This run uses the IHP SG13G2 PDK with a modified .lib file. The gates' delay, capacitance and power values were changed, so the results differ from those of the original IHP SG13G2. The other PDK files (.lef, .gds, wire RC) are unchanged.

File: src/rtl/mem_arbiter.sv
// mem_arbiter: two-port (fetch/data) arbiter onto a single-request memory with wait timeout
module mem_arbiter #(
   parameter int ADDR_W  = 32,
   parameter int TIMEOUT = 15
) (
   input  logic              clk,
   input  logic              reset,
   input  logic              if_req,
   input  logic [ADDR_W-1:0] if_addr,
   output logic              if_ack,
   output logic [31:0]       if_rdata,
   input  logic              d_req,
   input  logic              d_we,
   input  logic [ADDR_W-1:0] d_addr,
   input  logic [31:0]       d_wdata,
   output logic              d_ack,
   output logic [31:0]       d_rdata,
   output logic              err,
   output logic              mem_req,
   output logic              mem_we,
   output logic [ADDR_W-1:0] mem_addr,
   output logic [31:0]       mem_wdata,
   input  logic              mem_ready,
   input  logic [31:0]       mem_rdata
);
   localparam logic [1:0] IDLE  = 2'd0;
   localparam logic [1:0] ISSUE = 2'd1;
   localparam logic [1:0] DONE  = 2'd2;
   localparam logic [7:0] TMO   = 8'(TIMEOUT);

   logic [1:0]  state;
   logic [7:0]  cnt;
   logic        last_d;
   logic        cur_d;
   logic        grant_d;
   logic        timeout;
   logic [31:0] cap_data;

   // Winner when both request: the port that was not granted last time.
   assign grant_d  = (if_req && d_req) ? !last_d : d_req;
   assign timeout  = (cnt + 8'd1) == TMO;
   assign cap_data = mem_ready ? mem_rdata : 32'd0;

   // Control FSM, latched memory request and completion outputs.
   always_ff @(posedge clk or posedge reset) begin
      if (reset) begin
         state     <= IDLE;
         cnt       <= 8'd0;
         last_d    <= 1'b1;
         cur_d     <= 1'b0;
         mem_req   <= 1'b0;
         mem_we    <= 1'b0;
         mem_addr  <= '0;
         mem_wdata <= 32'd0;
         if_ack    <= 1'b0;
         d_ack     <= 1'b0;
         err       <= 1'b0;
         if_rdata  <= 32'd0;
         d_rdata   <= 32'd0;
      end else begin
         case (state)
            IDLE: begin
               if (if_req || d_req) begin
                  state     <= ISSUE;
                  cnt       <= 8'd0;
                  cur_d     <= grant_d;
                  last_d    <= grant_d;
                  mem_req   <= 1'b1;
                  mem_addr  <= grant_d ? d_addr : if_addr;
                  mem_we    <= grant_d && d_we;
                  mem_wdata <= (grant_d && d_we) ? d_wdata : 32'd0;
               end
            end
            ISSUE: begin
               if (!mem_ready)
                  cnt <= cnt + 8'd1;
               if (mem_ready || timeout) begin
                  state   <= DONE;
                  mem_req <= 1'b0;
                  if_ack  <= !cur_d;
                  d_ack   <= cur_d;
                  err     <= !mem_ready;
                  if (!cur_d)
                     if_rdata <= cap_data;
                  else if (!mem_we)
                     d_rdata <= cap_data;
               end
            end
            DONE: begin
               state  <= IDLE;
               if_ack <= 1'b0;
               d_ack  <= 1'b0;
               err    <= 1'b0;
            end
            default: begin
               state   <= IDLE;
               mem_req <= 1'b0;
               if_ack  <= 1'b0;
               d_ack   <= 1'b0;
               err     <= 1'b0;
            end
         endcase
      end
   end
endmodule

File: config.mk
export PLATFORM = ihp-sg13g2
export DESIGN_NAME = mem_arbiter
export DESIGN_NICKNAME = d
export VERILOG_FILES = /design/src/rtl/mem_arbiter.sv
export SDC_FILE = /design/constraint.sdc
export NUM_CORES = 1
export LEC_CHECK = 0
export ABC_CLOCK_PERIOD_IN_PS = 4300
export BUFFER_PORTS_ARGS = -buffer_cell sg13g2_buf_2
export CAP_MARGIN = 20
export CORE_ASPECT_RATIO = 0.6
export CORE_UTILIZATION = 50
export DETAILED_ROUTE_END_ITERATION = 8
export LIB_FILES = /design/modified/sg13g2_stdcell_typ_1p20V_25C.lib
export PLACE_DENSITY = 0.79
export SETUP_SLACK_MARGIN = 0.1
export SYNTH_ARGS = -nofsm -noshare
export SYNTH_HDL_FRONTEND = slang
export SYNTH_SLANG_ARGS = --single-unit
export TNS_END_PERCENT = 10
File: constraint.sdc
create_clock -name clk -period 4.3 [get_ports clk]
set_input_delay 0.43 -clock clk [delete_from_list [all_inputs] [get_ports clk]]
set_output_delay 0.43 -clock clk [all_outputs]
set_load 0.01 [all_outputs]
File: ihp-sg13g2_excerpts/config.mk
# From ihp-sg13g2/config.mk (excerpt)
# The design's config.mk overrides what is set with ?=.
export DONT_USE_CELLS += \
sg13g2_lgcp_1 \
sg13g2_sighold \
sg13g2_slgcp_1 \
sg13g2_dfrbp_2
export MIN_ROUTING_LAYER    ?= Metal2
export MAX_ROUTING_LAYER    ?= Metal5
File: ihp-sg13g2_excerpts/tech.lef
# From ihp-sg13g2/lef/sg13g2_tech.lef (excerpt)
LAYER Metal2
  TYPE ROUTING ;
  DIRECTION VERTICAL ;
  PITCH 0.48 ;
  WIDTH 0.20 ;
END Metal2
LAYER Metal3
  TYPE ROUTING ;
  DIRECTION HORIZONTAL ;
  PITCH 0.42 ;
  WIDTH 0.20 ;
END Metal3
LAYER Metal4
  TYPE ROUTING ;
  DIRECTION VERTICAL ;
  PITCH 0.48 ;
  WIDTH 0.20 ;
END Metal4
LAYER Metal5
  TYPE ROUTING ;
  DIRECTION HORIZONTAL ;
  PITCH 0.42 ;
  WIDTH 0.20 ;
END Metal5
# From ihp-sg13g2/lef/sg13g2_stdcell.lef (excerpt)
SITE CoreSite
  CLASS CORE ;
  SIZE 0.48 BY 3.78 ;
END CoreSite
File: ihp-sg13g2_excerpts/setRC.tcl
# From ihp-sg13g2/setRC.tcl (excerpt)
# kohm/um and pF/um, for estimates until the routed wires are extracted.
set_layer_rc -layer Metal2 -resistance 2.53519E-03 -capacitance 1.69121E-04
set_layer_rc -layer Metal3 -resistance 1.54329E-03 -capacitance 1.82832E-04
set_layer_rc -layer Metal4 -resistance 6.31424E-04 -capacitance 1.66454E-04
set_layer_rc -layer Metal5 -resistance 6.84051E-04 -capacitance 8.57431E-05
set_wire_rc -signal -resistance 2.07259E-03 -capacitance 1.73072E-04
set_wire_rc -clock -resistance 2.48603E-03 -capacitance 1.44812E-04
File: ihp-sg13g2_excerpts/modified/cells.lib
/* Modified .lib (not the original IHP SG13G2 values) */
/* Excerpt of the modified library that the flow read. It holds, for a selection of cell families,
   the type with the most instances after synthesis (run 1). Some cells of the worst setup path
   after layout (run 1) are included. Some of that path's arcs have their delay table, with only the
   index points near the path's slews and loads. Where several tables fit an arc's edges, the
   slowest sets its delay; tables that set no delay on this path are left out. Further tables are
   examples, with their first few index points only. Other cells, attributes and tables are omitted.
   */
/* /design/modified/sg13g2_stdcell_typ_1p20V_25C.lib (modified) */
library (sg13g2_stdcell_typ_1p20V_25C) {
  delay_model : table_lookup;
  capacitive_load_unit (1,pf);
  leakage_power_unit : "1pW";
  time_unit : "1ns";
  voltage_unit : "1V";
  input_threshold_pct_fall : 50;
  input_threshold_pct_rise : 50;
  nom_voltage : 1.2;
  output_threshold_pct_fall : 50;
  output_threshold_pct_rise : 50;
  slew_lower_threshold_pct_fall : 20;
  slew_lower_threshold_pct_rise : 20;
  slew_upper_threshold_pct_fall : 80;
  slew_upper_threshold_pct_rise : 80;
  power_lut_template (POWER_7x7ds1) {
    variable_1 : input_transition_time;
    variable_2 : total_output_net_capacitance;
  }
  lu_table_template (TIMING_DELAY_7x7ds1) {
    variable_1 : input_net_transition;
    variable_2 : total_output_net_capacitance;
  }
  power_lut_template (passive_POWER_7x1ds1) {
    variable_1 : input_transition_time;
  }
  cell (sg13g2_a21o_1) {
    area : 12.7008;
    cell_leakage_power : 221.614;
    pin (X) {
      direction : "output";
      function : "((A1*A2)+B1)";
      timing () {
        related_pin : "A1";
        timing_sense : positive_unate;
        timing_type : combinational;
        cell_rise (TIMING_DELAY_7x7ds1) {
          index_1 ("0.0186, 0.0966, 0.174");
          index_2 ("0.001, 0.0234, 0.039");
          values ( \
            "0.0856148, 0.160548, 0.207201", \
            "0.123642, 0.198707, 0.245338", \
            "0.150591, 0.226846, 0.273514" \
          );
        }
      }
      internal_power () {
        related_pin : "B1";
        rise_power (POWER_7x7ds1) {
          index_1 ("0.0186, 0.0966");
          index_2 ("0.001, 0.0234");
          values ( \
            "0.00669391, 0.00713961", \
            "0.00631258, 0.00669085" \
          );
        }
      }
    }
    pin (A1) {
      direction : "input";
      capacitance : 0.0026904;
      rise_capacitance : 0.00268288;
      fall_capacitance : 0.00269794;
    }
    pin (A2) {
      direction : "input";
      capacitance : 0.00277927;
      rise_capacitance : 0.00282288;
      fall_capacitance : 0.00273565;
    }
    pin (B1) {
      direction : "input";
      capacitance : 0.00260531;
      rise_capacitance : 0.002669;
      fall_capacitance : 0.00254164;
    }
  }
  cell (sg13g2_and2_1) {
    area : 9.072;
    cell_leakage_power : 214.672;
    pin (X) {
      direction : "output";
      function : "(A*B)";
      timing () {
        related_pin : "A";
        timing_sense : positive_unate;
        timing_type : combinational;
        cell_rise (TIMING_DELAY_7x7ds1) {
          index_1 ("0.0186, 0.0966");
          index_2 ("0.001, 0.0234, 0.039");
          values ( \
            "0.0855238, 0.174256, 0.230633", \
            "0.127048, 0.217036, 0.273315" \
          );
        }
      }
      internal_power () {
        related_pin : "B";
        rise_power (POWER_7x7ds1) {
          index_1 ("0.0186, 0.0966, 0.174");
          index_2 ("0.001, 0.0234, 0.039");
          values ( \
            "0.0055624, 0.00584888, 0.00585056", \
            "0.00538691, 0.00564337, 0.00571194", \
            "0.00535494, 0.00556872, 0.00559346" \
          );
        }
      }
    }
    pin (A) {
      direction : "input";
      capacitance : 0.00221203;
      rise_capacitance : 0.0022136;
      fall_capacitance : 0.00221044;
    }
    pin (B) {
      direction : "input";
      capacitance : 0.00220642;
      rise_capacitance : 0.00225286;
      fall_capacitance : 0.00215998;
    }
  }
  cell (sg13g2_buf_1) {
    area : 7.2576;
    pin (X) {
      direction : "output";
      function : "A";
      timing () {
        related_pin : "A";
        timing_sense : positive_unate;
        timing_type : combinational;
        cell_rise (TIMING_DELAY_7x7ds1) {
          index_1 ("0.3294, 0.6408");
          index_2 ("0.039, 0.0648");
          values ( \
            "0.371741, 0.479873", \
            "0.441097, 0.549092" \
          );
        }
      }
    }
    pin (A) {
      direction : "input";
      capacitance : 0.00181071;
      rise_capacitance : 0.00183418;
      fall_capacitance : 0.00178724;
    }
  }
  cell (sg13g2_buf_2) {
    area : 9.072;
    cell_leakage_power : 292.287;
    pin (X) {
      direction : "output";
      function : "A";
    }
    pin (A) {
      direction : "input";
      capacitance : 0.00209541;
      rise_capacitance : 0.0021304;
      fall_capacitance : 0.00206042;
    }
  }
  cell (sg13g2_dfrbpq_1) {
    area : 48.9888;
    cell_leakage_power : 730.038;
    pin (Q) {
      direction : "output";
      function : "IQ";
      timing () {
        related_pin : "CLK";
        timing_sense : non_unate;
        timing_type : rising_edge;
        cell_fall (TIMING_DELAY_7x7ds1) {
          index_1 ("0.0186, 0.0966, 0.174");
          index_2 ("0.0234, 0.039, 0.0648");
          values ( \
            "0.355501, 0.414343, 0.51146", \
            "0.41965, 0.478725, 0.575792", \
            "0.462582, 0.521592, 0.618628" \
          );
        }
      }
    }
    pin (CLK) {
      direction : "input";
      capacitance : 0.00216035;
      rise_capacitance : 0.00231609;
      fall_capacitance : 0.00197865;
      internal_power () {
        rise_power (passive_POWER_7x1ds1) {
          index_1 ("0.0186, 0.0966");
          values ( \
            "0.0115991, 0.0111935" \
          );
        }
      }
    }
    pin (D) {
      direction : "input";
      capacitance : 0.0011073;
      rise_capacitance : 0.00109943;
      fall_capacitance : 0.00111518;
    }
    pin (RESET_B) {
      direction : "input";
      capacitance : 0.00396759;
      rise_capacitance : 0.00397534;
      fall_capacitance : 0.00396114;
    }
    ff (IQ,IQN) {
      clear : "RESET_B'";
      clocked_on : "CLK";
      next_state : "D";
    }
  }
  cell (sg13g2_inv_1) {
    area : 5.4432;
    cell_leakage_power : 84.4243;
    pin (Y) {
      direction : "output";
      function : "!(A)";
      timing () {
        related_pin : "A";
        timing_sense : negative_unate;
        timing_type : combinational;
        cell_rise (TIMING_DELAY_7x7ds1) {
          index_1 ("0.0186, 0.0966");
          index_2 ("0.001, 0.0234");
          values ( \
            "0.0292019, 0.120554", \
            "0.0565634, 0.180878" \
          );
        }
      }
    }
    pin (A) {
      direction : "input";
      capacitance : 0.00335492;
      rise_capacitance : 0.00341546;
      fall_capacitance : 0.00329438;
    }
  }
  cell (sg13g2_mux2_2) {
    area : 19.9584;
    cell_leakage_power : 330.942;
    pin (X) {
      direction : "output";
      function : "(!S*A0)+(S*A1)";
      timing () {
        related_pin : "A0";
        timing_sense : positive_unate;
        timing_type : combinational;
        cell_rise (TIMING_DELAY_7x7ds1) {
          index_1 ("0.0186, 0.0966");
          index_2 ("0.001, 0.0468, 0.078");
          values ( \
            "0.108014, 0.201314, 0.254369", \
            "0.153227, 0.247064, 0.300031" \
          );
        }
      }
    }
    pin (A0) {
      direction : "input";
      capacitance : 0.00285524;
      rise_capacitance : 0.0028959;
      fall_capacitance : 0.00281458;
    }
    pin (A1) {
      direction : "input";
      capacitance : 0.00296153;
      rise_capacitance : 0.00300233;
      fall_capacitance : 0.00292073;
    }
    pin (S) {
      direction : "input";
      capacitance : 0.00519345;
      rise_capacitance : 0.00524126;
      fall_capacitance : 0.00514562;
    }
  }
  cell (sg13g2_nand2_1) {
    area : 7.2576;
    cell_leakage_power : 132.43;
    pin (Y) {
      direction : "output";
      function : "!(A*B)";
    }
    pin (A) {
      direction : "input";
      capacitance : 0.00285707;
      rise_capacitance : 0.00289836;
      fall_capacitance : 0.00281578;
    }
    pin (B) {
      direction : "input";
      capacitance : 0.00294834;
      rise_capacitance : 0.00306507;
      fall_capacitance : 0.0028316;
    }
  }
  cell (sg13g2_nand2_2) {
    area : 10.8864;
    pin (Y) {
      direction : "output";
      function : "!(A*B)";
      timing () {
        related_pin : "B";
        timing_sense : negative_unate;
        timing_type : combinational;
        cell_fall (TIMING_DELAY_7x7ds1) {
          index_1 ("0.174, 0.3294, 0.6408");
          index_2 ("0.001, 0.0468");
          values ( \
            "0.135794, 0.38727", \
            "0.16788, 0.486722", \
            "0.209566, 0.642202" \
          );
        }
      }
    }
    pin (A) {
      direction : "input";
      capacitance : 0.0055357;
      rise_capacitance : 0.00562738;
      fall_capacitance : 0.00544404;
    }
    pin (B) {
      direction : "input";
      capacitance : 0.005656;
      rise_capacitance : 0.00589279;
      fall_capacitance : 0.00541921;
    }
  }
  cell (sg13g2_nand3b_1) {
    area : 12.7008;
    pin (Y) {
      direction : "output";
      function : "!(!A_N*B*C)";
      timing () {
        related_pin : "A_N";
        timing_sense : positive_unate;
        timing_type : combinational;
        cell_fall (TIMING_DELAY_7x7ds1) {
          index_1 ("0.174, 0.3294");
          index_2 ("0.001, 0.0234, 0.039");
          values ( \
            "0.244093, 0.509057, 0.689107", \
            "0.297679, 0.562324, 0.742289" \
          );
        }
      }
    }
    pin (A_N) {
      direction : "input";
      capacitance : 0.00220033;
      rise_capacitance : 0.00222999;
      fall_capacitance : 0.00217066;
    }
    pin (B) {
      direction : "input";
      capacitance : 0.00294336;
      rise_capacitance : 0.003048;
      fall_capacitance : 0.00283871;
    }
    pin (C) {
      direction : "input";
      capacitance : 0.00295994;
      rise_capacitance : 0.00308004;
      fall_capacitance : 0.00283984;
    }
  }
  cell (sg13g2_nor2_1) {
    area : 7.2576;
    cell_leakage_power : 97.8497;
    pin (Y) {
      direction : "output";
      function : "!(A+B)";
    }
    pin (A) {
      direction : "input";
      capacitance : 0.00349678;
      rise_capacitance : 0.00346401;
      fall_capacitance : 0.00352956;
    }
    pin (B) {
      direction : "input";
      capacitance : 0.00335692;
      rise_capacitance : 0.00344169;
      fall_capacitance : 0.00327214;
    }
  }
  cell (sg13g2_nor3_2) {
    area : 16.3296;
    pin (Y) {
      direction : "output";
      function : "!(A+B+C)";
      timing () {
        related_pin : "C";
        timing_sense : negative_unate;
        timing_type : combinational;
        cell_rise (TIMING_DELAY_7x7ds1) {
          index_1 ("0.174, 0.3294");
          index_2 ("0.001, 0.0468");
          values ( \
            "0.113118, 0.423155", \
            "0.139574, 0.503291" \
          );
        }
      }
    }
    pin (A) {
      direction : "input";
      capacitance : 0.00662364;
      rise_capacitance : 0.006548;
      fall_capacitance : 0.00669929;
    }
    pin (B) {
      direction : "input";
      capacitance : 0.00661457;
      rise_capacitance : 0.00661267;
      fall_capacitance : 0.00661646;
    }
    pin (C) {
      direction : "input";
      capacitance : 0.00640763;
      rise_capacitance : 0.00660462;
      fall_capacitance : 0.00621062;
    }
  }
  cell (sg13g2_o21ai_1) {
    area : 9.072;
    cell_leakage_power : 144.37;
    pin (Y) {
      direction : "output";
      function : "!((A1+A2)*B1)";
      timing () {
        related_pin : "B1";
        timing_sense : negative_unate;
        timing_type : combinational;
        when : "(!A1 * A2)";
        cell_rise (TIMING_DELAY_7x7ds1) {
          index_1 ("0.0186, 0.0966, 0.174, 0.3294");
          index_2 ("0.001, 0.0234, 0.039");
          values ( \
            "0.0335505, 0.132945, 0.199873", \
            "0.0639898, 0.188488, 0.256872", \
            "0.0800157, 0.234816, 0.308801", \
            "0.102729, 0.309217, 0.399273" \
          );
        }
      }
    }
    pin (A1) {
      direction : "input";
      capacitance : 0.00266352;
      rise_capacitance : 0.0027367;
      fall_capacitance : 0.00259035;
    }
    pin (A2) {
      direction : "input";
      capacitance : 0.00263907;
      rise_capacitance : 0.00278676;
      fall_capacitance : 0.00249139;
    }
    pin (B1) {
      direction : "input";
      capacitance : 0.00253561;
      rise_capacitance : 0.0026067;
      fall_capacitance : 0.00246452;
    }
  }
  cell (sg13g2_or2_2) {
    area : 10.8864;
    cell_leakage_power : 198.38;
    pin (X) {
      direction : "output";
      function : "(A+B)";
      timing () {
        related_pin : "A";
        timing_sense : positive_unate;
        timing_type : combinational;
        cell_rise (TIMING_DELAY_7x7ds1) {
          index_1 ("0.0186, 0.0966");
          index_2 ("0.001, 0.0468");
          values ( \
            "0.0732351, 0.152006", \
            "0.118934, 0.19855" \
          );
        }
      }
    }
    pin (A) {
      direction : "input";
      capacitance : 0.00297187;
      rise_capacitance : 0.00295769;
      fall_capacitance : 0.00298606;
    }
    pin (B) {
      direction : "input";
      capacitance : 0.00276319;
      rise_capacitance : 0.0028266;
      fall_capacitance : 0.00269978;
    }
  }
  cell (sg13g2_xnor2_1) {
    area : 14.5152;
    cell_leakage_power : 282.412;
    pin (Y) {
      direction : "output";
      function : "!(A^B)";
      timing () {
        related_pin : "A";
        timing_sense : non_unate;
        timing_type : combinational;
        cell_rise (TIMING_DELAY_7x7ds1) {
          index_1 ("0.0186, 0.0966, 0.174");
          index_2 ("0.001, 0.0234");
          values ( \
            "0.0614676, 0.210649", \
            "0.0925897, 0.246999", \
            "0.111923, 0.278395" \
          );
        }
      }
    }
    pin (A) {
      direction : "input";
      capacitance : 0.00562179;
      rise_capacitance : 0.00565498;
      fall_capacitance : 0.0055886;
    }
    pin (B) {
      direction : "input";
      capacitance : 0.00508831;
      rise_capacitance : 0.00510961;
      fall_capacitance : 0.00506701;
    }
  }
}
Results with the modified .lib:
Cells and area after synthesis (run 1), for the excerpt's cell types.
Cells by type: dfrbpq_1 (number 145, total area 7103.4 um^2); nand2_1 (number 75, total area 544.3 um^2); and2_1 (number 70, total area 635.0 um^2); a21o_1 (number 68, total area 863.7 um^2); inv_1 (number 41, total area 223.2 um^2); o21ai_1 (number 40, total area 362.9 um^2); nand2_2 (number 30, total area 326.6 um^2); buf_2 (number 19, total area 172.4 um^2); buf_1 (number 9, total area 65.3 um^2); nor2_1 (number 6, total area 43.5 um^2); nor3_2 (number 2, total area 32.7 um^2); xnor2_1 (number 2, total area 29.0 um^2); mux2_2 (number 1, total area 20.0 um^2); nand3b_1 (number 1, total area 12.7 um^2); or2_2 (number 1, total area 10.9 um^2); types not in the excerpt (18) (number 82, total area 1072.7 um^2); total (number 592, total area 11518.2 um^2).

Worst setup path after layout (run 1), arc by arc. Extracted parasitics: loads include the wires, and delays are computed at the effective capacitance, not at the whole load.

Kind: register to register. Launch clock arrival: 0.5314 ns.

Arc by arc: dfrbpq_1 (pins CLK -> Q, edge in and out rise -> fall, input wire delay 0.0000 ns, input transition 0.0349 ns, fanout 7, load capacitance 0.0321 pF, arc delay 0.4013 ns); nand3b_1 (pins A_N -> Y, edge in and out fall -> fall, input wire delay 0.0005 ns, input transition 0.1763 ns, fanout 3, load capacitance 0.0158 pF, arc delay 0.4195 ns); nor3_2 (pins C -> Y, edge in and out fall -> rise, input wire delay 0.0001 ns, input transition 0.3251 ns, fanout 6, load capacitance 0.0424 pF, arc delay 0.4659 ns); buf_1 (pins A -> X, edge in and out rise -> rise, input wire delay 0.0007 ns, input transition 0.4505 ns, fanout 8, load capacitance 0.0530 pF, arc delay 0.4569 ns); buf_1 (pins A -> X, edge in and out rise -> rise, input wire delay 0.0009 ns, input transition 0.3343 ns, fanout 8, load capacitance 0.0595 pF, arc delay 0.4578 ns); nand2_2 (pins B -> Y, edge in and out rise -> fall, input wire delay 0.0014 ns, input transition 0.3728 ns, fanout 1, load capacitance 0.0063 pF, arc delay 0.2126 ns); o21ai_1 (pins B1 -> Y, edge in and out fall -> rise, input wire delay 0.0001 ns, input transition 0.1357 ns, fanout 1, load capacitance 0.0029 pF, arc delay 0.0841 ns).

Arrival: 3.0333 ns. Required time: 4.6000 ns. Path slack: 1.5667 ns.

Results with the modified .lib:
==> flow_summary.yaml, run 1 <==
sta:
  max_clock_freq_ghz: 0.366
  number_of_hold_violations_in_the_final_report: 0
  setup_tns_final_ps: 0
  worst-slew-pin-transition_ps: 877
  fanout_violations: 1
  max_slew_margin_pct: 65.0
  period_share_pct: 63.6
  post-route-min-period_ps: 2730
  grt_setup_unrepaired: "no"
  setup_viol: 0
  finalClockSkew_ps: 7.37
  layout_setup_ws_ps: 1570
  final-max-slew-violation-count: 0
yosys:
  syn_area_mm2: 0.0115
  yosysUniqueCellTypes: 33
  synth.top_cell.area_share_pct: 61.7
  postSynthNetCount: 726
  synth_top_cells_by_area: "sg13g2_dfrbpq_1 62%, sg13g2_a21o_1 7.5%, sg13g2_and2_1 5.5%, sg13g2_nand2_1 4.7%, sg13g2_a22oi_1 3.5%"
  syn-mean-instance-area_um2: 19.5
  post_synth_inst_count: 592
  synth_flop_cell: "sg13g2_dfrbpq_1"
  synthTopCellsByCount: "145 x sg13g2_dfrbpq_1, 75 x sg13g2_nand2_1, 70 x sg13g2_and2_1"
  yosys.area.top_type: "sg13g2_dfrbpq_1"
  synth-seq-area-share_pct: 61.7
  synthMostInstantiatedCell: "sg13g2_dfrbpq_1"
  yosysWarningCount: 1
  seq_cells_post_synth: 145
detailed_routing:
  route.vias.total: 5521
  drtPass1Iterations: 5
  routed_wl_metal3_mm: 10.7
  metal4WireLength_um: 787
  antenna_left: 0
  vias_per_cell: 5.85
  routedWlPerCell_um: 29.5
  drc: 0
  metal2Wirelength_mm: 16.3
  finalWirelength_mm: 27.8
  detailedRoute.firstIterationViolations: 297
clocking:
  worst_setup_hold_path_clk_slew_ps: 40
  cts-buffers-inserted: 49
  cts_root_buf: "sg13g2_buf_8"
  largest_buffer_count_on_any_clock_path: 3
  postCtsHoldBufs: 0
  htreeDepth: 5
  postCtsSetupBuffers: 0
  clock_latency_ps: 540
  clock_sink_count: 145
  cts_resized: 0
  tritoncts: "done"
power:
  vdd.ir_drop.worst_uv: 13000
  leakagePower_nw: 902
  power_density_mw_per_mm2: 339
setup_path:
  worst_setup_path_end_kind: "flip-flop"
  required_ps: 4600
  timing.critical_path.mode_cell: "sg13g2_buf_1"
  setup.worst_path.end: "d_rdata[14]"
  path_class: "reg2reg"
  crit_path_top_delay_cell: "sg13g2_nor3_2"
  r2r_cell_count: 6
  worst_r2r_startpoint: "state[1]"
  cp-start-kind: "flip-flop"
  timing.rr.end: "d_rdata[14]"
  critPathMaxStageDelay_ps: 470
  arrival_ps: 3030
  crit_path_cell_trace: "nand3b_1, nor3_2, buf_1, buf_1, nand2_2, o21ai_1"
  path_max_fanout: 8
  worst_setup_path_startpoint: "state[1]"
  r2r_setup_slack_ps: 1570
die:
  initial_utilization_pct: 52.0
  design.core.area_mm2: 0.0222
  tap-cell-count: 0
  floorplan.rows: 30
  die_w_um: 231
  num_io_pins: 267
  fp.dieArea_mm2: 0.0352
  dieHeight_um: 153
placed_design:
  globalplace.congestion: 0.569
  dpl.cell_count: 879
  place_hpwl_mm: 22.5
  port_bufs: 266
  dpl_worst_slack_ps: 1570
worst_hold_path:
  hold_depth: 2
  min_path_type: "in2reg"
grt:
  grt_antenna_before_repair: 0
  grt.total_usage_pct: 10.2
  grt_overflow_total: 0
  grt_start_max_net_pins: 17
  grt_pass1_wl_mm: 42.3
  first_global_vias: 5703
flow_run:
  maxCapViolations: 0
finish:
  diodes: 0
  area_delta_synth_final_pct: 34.1
  final_cells: 943
  layout.nets: 1064
  post_route_cells_drive_above_1_share_pct: 38.9
run_status:
  failing_checks: "fanout limit"
  result_of_the_run: "complete, but fails checks"
==> placed cells by master (no fill, tap or decap), types with 2 or more instances in the layout <==
cell             count
sg13g2_buf_2       281
sg13g2_dfrbpq_1    145
sg13g2_nand2_1      75
sg13g2_and2_1       70
sg13g2_a21o_1       68
sg13g2_buf_1        65
sg13g2_inv_1        41
sg13g2_o21ai_1      40
sg13g2_a22oi_1      37
sg13g2_buf_8        33
sg13g2_nand2_2      30
sg13g2_buf_16       16
sg13g2_nand3_1       7
sg13g2_nor2_1        6
sg13g2_nand4_1       4
sg13g2_and3_1        3
sg13g2_a21oi_1       3
sg13g2_nand2b_1      2
sg13g2_nor3_2        2
sg13g2_nor3_1        2
sg13g2_xnor2_1       2
==> critical path: cells and delay by family (launching register included) <==
kind / cells / cell delay (ps)
and+or+nand+nor: 3 / 1100
buffers and inverters: 2 / 920
DFF: 1 / 400
AOI/OAI and AO/OA: 1 / 80
==> routing by layer <==
layer   vias to the layer above  global-route usage, %  share of wire (%)
Metal4                        0                 0.0749                2.8
Metal1                     2772                      -                  -
Metal3                      145                   14.2                 38
Metal2                     2604                   28.4                 59
Metal5                        -                      0                  0
==> logic make-up (layout without fill, tap and decap cells) <==
group | Yosys count | after routing | synth area share (%)
multiplexers | 2 | 2 | 0.331
buffers and inverters | 86 | 437 | 7.20
AO/OA/AOI/OAI | 149 | 149 | 14.5
AND/OR/NAND/NOR | 207 | 207 | 15.9
XOR/XNOR | 3 | 3 | 0.378
flip-flops | 145 | 145 | 61.7
==> report_power, final <==
| group | switching (mW) | internal [mW] |
|---|---|---|
| Sequential | 0.196 | 2.71 |
| Clock | 0.415 | 0.818 |
| Combinational | 0.636 | 0.465 |
| Total | 1.25 | 3.99 |
==> registers in the layout, indices dropped and copies added, names as in the netlist <==
signal     cells
cnt            8
cur_d          1
d_ack          1
d_rdata       32
err            1
if_ack         1
if_rdata      32
last_d         1
mem_addr      32
mem_req        1
mem_wdata     32
mem_we         1
state          2
==> worst min-delay path by stage <==
stage | from | end | slack (ps)
after floorplan | last_d | last_d | 450
after detailed placement | if_rdata[12] | if_rdata[12] | 450
after CTS | d_wdata[18] | mem_wdata[18] | 110
after global routing | d_wdata[21] | mem_wdata[21] | 100
final | d_wdata[22] | mem_wdata[22] | 140
after global placement | if_rdata[7] | if_rdata[7] | 450
==> area by class of cell <==
cell class,instances,area [µm²]
flip-flops and latches,145,7100
inverters,42,230
repair buffers,331,2880
multi-input cells,361,3590
clock buffers,64,1640
fillers,1010,6710
==> through the flow <==
stage	cell area, µm²	utilization (%)	hold slack, ps	total power [mW]
after floorplan	11500	-	455	3.54
after global placement	13800	62.3	450	3.97
after detailed placement	13800	62.3	450	4.03
after CTS	15400	69.7	114	5.26
after global routing	15400	69.7	105	5.48
final	15400	69.7	136	5.24
(Power assumes the default switching activity.)
==> run 2: changes to the inputs <==
- ABC_CLOCK_PERIOD_IN_PS: 4300 -> 2300
- CORE_UTILIZATION: 50 -> 45
- PLACE_DENSITY: 0.79 -> 0.75
- clock period: 4.3 -> 2.3 ns (I/O delays scaled with it)
Results with the modified .lib:
==> run 2 against run 1 <==
  * Via count rose by 6.9%
  * Routed wire length rose by 8.0%
  * Clock skew barely moved
  * Clock-buffer cell count did not move
  * Largest power group unchanged
  * The flow still finishes with violations (fanout limit)
==> flow_summary.yaml, run 2 (synthesis results as in run 1) <==
run_status:
  result_of_the_run: "complete, but fails checks"
  failing_checks: "fanout limit"
placed_design:
  port_bufs: 266
  post_dp_cell_area_mm2: 0.0140
  place_hpwl_mm: 22.1
  globalplace.congestion: 0.556
setup_path:
  setup.worst_path.end: "d_rdata[4]"
  cp-start-kind: "flip-flop"
  required_ps: 2580
  path_max_fanout: 8
  worst_setup_path_startpoint: "state[0]"
  worst_r2r_startpoint: "state[0]"
  r2r_setup_slack_ps: 190
  worst_setup_path_end_kind: "flip-flop"
  r2r_cell_count: 6
  arrival_ps: 2390
  timing.rr.end: "d_rdata[4]"
  path_class: "reg2reg"
clocking:
  cts_root_buf: "sg13g2_buf_8"
  clock_sink_count: 145
  worst_setup_hold_path_clk_slew_ps: 40
  tritoncts: "done"
  cts-buffers-inserted: 49
  htreeDepth: 5
  largest_buffer_count_on_any_clock_path: 3
  clock_latency_ps: 530
die:
  fp.dieArea_mm2: 0.0384
  dieHeight_um: 159
  design.core.area_mm2: 0.0249
  initial_utilization_pct: 46.2
  tap-cell-count: 0
  num_io_pins: 267
  floorplan.rows: 32
  die_w_um: 242
finish:
  layout.cells.most_common: "sg13g2_buf_2"
  fill_cells: 1076
  post_route_cells_drive_above_1_share_pct: 35.7
  final-seq-area_mm2: 0.00710
  area_used_by_multi_input_combinational_logic_mm2: 0.00359
  final_core_util_pct: 68.1
  area_delta_synth_final_pct: 47.3
  final_cell_area_mm2: 0.0170
  layout.nets: 1172
  diodes: 0
  layout_common_cells: "288 x sg13g2_buf_2, 145 x sg13g2_dfrbpq_1, 86 x sg13g2_buf_1"
power:
  vdd.ir_drop.worst_uv: 11700
  leakagePower_nw: 1100
  power_density_mw_per_mm2: 584
detailed_routing:
  drc: 0
  vias_per_cell: 5.62
  routedWlPerCell_um: 28.6
  antenna_left: 0
  route.vias.total: 5904
  drtPass1Iterations: 5
  finalWirelength_mm: 30.0
  detailedRoute.firstIterationViolations: 309
sta:
  post-route-min-period_ps: 2110
  setup_tns_final_ps: 0
  fanout_violations: 1
  period_share_pct: 91.9
  finalClockSkew_ps: 7.17
  max_clock_freq_ghz: 0.473
  grt_setup_unrepaired: "yes"
  number_of_hold_violations_in_the_final_report: 0
  setup_viol: 0
  max_slew_margin_pct: 87.4
  final-max-slew-violation-count: 0
  worst-slew-pin-transition_ps: 315
flow_run:
  maxCapViolations: 0
grt:
  grt_start_max_net_pins: 17
  grt_overflow_total: 0
  grt_pass1_wl_mm: 45.5
  grt_antenna_before_repair: 0
  first_global_vias: 6240
  grt.total_usage_pct: 10.2
worst_hold_path:
  min_path_type: "in2reg"
run 2: changes by cell type in the layout (fill, tap and decap cells not counted):
cell and delta:
sg13g2_buf_1 +21, sg13g2_dlygate4sd3_1 +80, sg13g2_inv_2 +1, sg13g2_buf_2 +7, sg13g2_inv_1 -1
run 2: power by group:
part | total [mW] | internal (mW) | switching [mW]
Clock | 2.30 | 1.53 | 0.772
Combinational | 2.18 | 0.948 | 1.24
Sequential | 5.42 | 5.07 | 0.352
Total | 9.91 | 7.55 | 2.36
run 2: worst min path at each step:
| stage | from | to | slack [ps] | cells past startpoint |
|---|---|---|---|---|
| 6_report | d_addr[30] | mem_addr[30] | 20 | 3 |
| 5_1_grt | d_addr[24] | mem_addr[24] | 3 | 3 |
| 4_1_cts | d_addr[11] | mem_addr[11] | 3 | 3 |
| 3_5_place_dp | if_rdata[10] | if_rdata[10] | 450 | 1 |
| 3_3_place_gp | if_rdata[8] | if_rdata[8] | 450 | 1 |
| 2_1_floorplan | mem_rdata[0] | d_rdata[0] | 370 | 2 |
run 2: critical path, cell delays in order (launching register included):
cell	delay [ps]
sg13g2_dfrbpq_1	410
sg13g2_nand3b_1	360
sg13g2_nor3_2	240
sg13g2_buf_1	270
sg13g2_buf_2	310
sg13g2_nand2_2	170
sg13g2_o21ai_1	90
run 2: area by class of cell:
class	instances	area share, %
inverter	42	1.37
multi-input combinational	361	21.1
sequential	145	41.9
clock buffer	64	9.67
timing repair buffer	439	26.0
run 2: timing repair:
action | 4_1_cts | 5_1_grt
gates resized for setup | 0 | 0
endpoints found under the hold margin | 78 | 1
setup buffers | 0 | 4
hold buffers | 79 | 1
setup endpoints to repair | 0 | 11
run 2: stage by stage:
stage | hold slack (ps) | setup WS, ps | total power, mW | instances
2_1_floorplan | 375 | 143 | 6.59 | 592
3_3_place_gp | 448 | 315 | 7.50 | 903
3_5_place_dp | 451 | 190 | 7.56 | 903
4_1_cts | 2.95 | 164 | 9.91 | 1046
5_1_grt | 2.68 | 65.9 | 10.4 | 1051
6_report | 20.1 | 186 | 9.91 | 1051
run 2: per-layer routing:
layer	GRT usage, %	vias up	wire length, µm	part of all wire, %
Metal4	0.192	0	839	2.8
Metal2	27.6	2786	17500	58
Metal1	-	2980	-	-
Metal5	0	-	0	0
Metal3	14.5	138	11700	39
==> run 3: changes to the inputs <==
- ABC_AREA: not set -> 1
Results with the modified .lib:
==> run 3 against run 2 <==
  * The run still ends with fanout limit unresolved
  * Core utilization is 0.44 points higher
  * Cell count is 8.8% higher
  * Clock-buffer cell count stayed put
  * Die area is 0.15% higher
  * Power is 3.9% higher
  * Non-clock buffer count stayed put
  * Routed wire length is 4.6% higher
  * First-iteration DRC count is 4.2% higher
  * Register-to-register slack hardly changed
  * Highest routed layer is now Metal5
==> flow_summary.yaml, run 3 <==
yosys:
  synth-seq-area-share_pct: 61.6
  yosysWarningCount: 1
  seq_cells_post_synth: 145
  syn-mean-instance-area_um2: 16.9
  postSynthNetCount: 817
  synthTopCellsByCount: "145 x sg13g2_dfrbpq_1, 128 x sg13g2_nand2_1, 89 x sg13g2_inv_1"
  synth_flop_cell: "sg13g2_dfrbpq_1"
  post_synth_inst_count: 683
  synth_top_cells_by_area: "sg13g2_dfrbpq_1 62%, sg13g2_nand2_1 8.1%, sg13g2_inv_1 4.2%, sg13g2_a22oi_1 3.5%, sg13g2_o21ai_1 3.2%"
  synth.top_cell.area_share_pct: 61.6
  syn_area_mm2: 0.0115
  yosysUniqueCellTypes: 25
  yosys.area.top_type: "sg13g2_dfrbpq_1"
  synthMostInstantiatedCell: "sg13g2_dfrbpq_1"
power:
  power.switching_fraction_pct: 25.7
  switching_power_mw: 2.65
  power_density_mw_per_mm2: 601
  seqPwrFrac_pct: 53.9
  power_total_mw: 10.3
  comb_power_share_pct: 23.7
  power_report.internal_total_mw: 7.65
  leakagePower_nw: 1060
  power_frac_clock_pct: 22.4
  vdd.ir_drop.worst_uv: 21100
setup_path:
  worst_setup_path_end_kind: "flip-flop"
  required_ps: 2630
  arrival_ps: 2450
  path_max_fanout: 7
  r2r_cell_count: 9
  cp-start-kind: "flip-flop"
  path_class: "reg2reg"
placed_design:
  port_bufs: 266
  place_hpwl_mm: 23.4
  globalplace.congestion: 0.585
die:
  floorplan.rows: 32
  die_w_um: 242
  dieHeight_um: 159
  initial_utilization_pct: 46.2
  num_io_pins: 267
  fp.dieArea_mm2: 0.0385
  design.core.area_mm2: 0.0250
  tap-cell-count: 0
clocking:
  cts_root_buf: "sg13g2_buf_8"
  clock_sink_count: 145
  tritoncts: "done"
  largest_buffer_count_on_any_clock_path: 3
  htreeDepth: 5
  worst_setup_hold_path_clk_slew_ps: 40
  clock_latency_ps: 540
  cts-buffers-inserted: 49
sta:
  grt_setup_unrepaired: "yes"
  finalClockSkew_ps: 8.47
  fin_worst_hold_slack_ps: 23.8
  final-max-slew-violation-count: 0
  max_slew_margin_pct: 86.0
  period_share_pct: 92.3
  setup_viol: 0
  worst-slew-pin-transition_ps: 352
  max_clock_freq_ghz: 0.471
  fanout_violations: 1
  number_of_hold_violations_in_the_final_report: 0
  post-route-min-period_ps: 2120
grt:
  global_route.usage.metal3_pct: 17.1
  grt_pass1_wl_mm: 46.9
  grt_use_metal2_pct: 25.4
  first_global_vias: 6617
  globalRoutemetal4Util_pct: 0.439
  grt_antenna_before_repair: 0
  grt_overflow_total: 0
  grt.total_usage_pct: 10.5
  grt_start_max_net_pins: 17
  grt.busiest_layer: "Metal2"
finish:
  layout.nets: 1265
  post_route_cells_drive_above_1_share_pct: 33.7
  area_delta_synth_final_pct: 48.3
  fill_cells: 1167
  layout_common_cells: "291 x sg13g2_buf_2, 141 x sg13g2_dfrbpq_1, 128 x sg13g2_nand2_1"
  layout.cells.most_common: "sg13g2_buf_2"
  diodes: 0
run_status:
  failing_checks: "fanout limit"
  result_of_the_run: "complete, but fails checks"
detailed_routing:
  vias_per_cell: 5.52
  route.vias.total: 6315
  drtPass1Iterations: 4
  finalWirelength_mm: 31.4
  detailedRoute.firstIterationViolations: 322
  antenna_left: 0
  drc: 0
  routedWlPerCell_um: 27.5
flow_run:
  maxCapViolations: 0
worst_hold_path:
  min_path_type: "in2reg"
  hold_depth: 3
run 3: changes by cell type after synthesis, sizes merged, moves of 27 or more:
cell   change
a21oi     +37
nor3      +31
nor2      +37
and2      -36
a21o      -67
nand3     +27
inv       +50
run 3: cell type report:
type                    count  area (µm²)  area share [%]
flip-flops and latches    145        7110            41.5
repair buffers            439        4270            24.9
multi-input cells         404        3560            20.8
inverters                  92         541            3.16
clock buffers              64        1640            9.58
run 3: power by group through the flow:
| stage | Clock (mW) | Sequential, mW | Combinational (mW) |
|---|---|---|---|
| after floorplan | 0 | 5.73 | 0.973 |
| after global placement | 0 | 5.57 | 2.27 |
| after detailed placement | 0 | 5.57 | 2.33 |
| after CTS | 2.34 | 5.54 | 2.36 |
| after global routing | 2.46 | 5.64 | 2.74 |
| final | 2.31 | 5.55 | 2.44 |
run 3: through the flow:
stage	setup TNS, ps	cells	cell area (µm²)	utilization [%]	setup slack, ps
after floorplan	0	683	11500	-	143
after global placement	0	1014	14300	57.3	135
after detailed placement	-296	1014	14300	57.3	-61.8
after CTS	0	1116	16500	66.3	81.9
after global routing	-3.07	1144	17100	68.6	-3.07
final	0	1144	17100	68.6	177
run 3: what timing repair did:
action	4_1_cts	5_1_grt
hold buffers	36	0
setup endpoints to repair	33	91
endpoints found under the hold margin	34	0
setup buffers	2	29
pin swaps	1	9
gates resized for setup	2	58
run 3: cells by family after synthesis:
kind of cell / count (synthesis) / synth area share, %
simple gates: 282 / 19.7
flops: 145 / 61.6
buf+inv: 134 / 8.36
compound gates: 120 / 10.1
xor+xnor: 2 / 0.252
run 3: worst max-delay path, cell delays in order, from the launching register on:
cell and delay [ps]:
sg13g2_dfrbpq_2 330, sg13g2_nand3_1 180, sg13g2_buf_2 190, sg13g2_buf_1 130, sg13g2_nor4_2 210, sg13g2_a21oi_2 240
sg13g2_nor2b_2 180, sg13g2_buf_8 190, sg13g2_buf_4 180, sg13g2_o21ai_1 90
run 3: worst paths after layout:
check,startpoint,end,slack [ps]
setup / recovery,cnt[3],if_rdata[8],180
hold / removal,d_we,mem_we,20
setup reg to reg,cnt[3],if_rdata[8],180
hold reg to reg,d_rdata[19],d_rdata[19],460
max in group asynchronous,reset,if_rdata[29],1340
min in group asynchronous,reset,d_rdata[19],140
run 3: routing by layer:
metal	part of all wire, %	up-vias	wire [µm]
Metal5	0.035	-	11
Metal4	2.9	6	900
Metal3	44	151	13900
Metal2	53	2924	16600
Metal1	-	3234	-
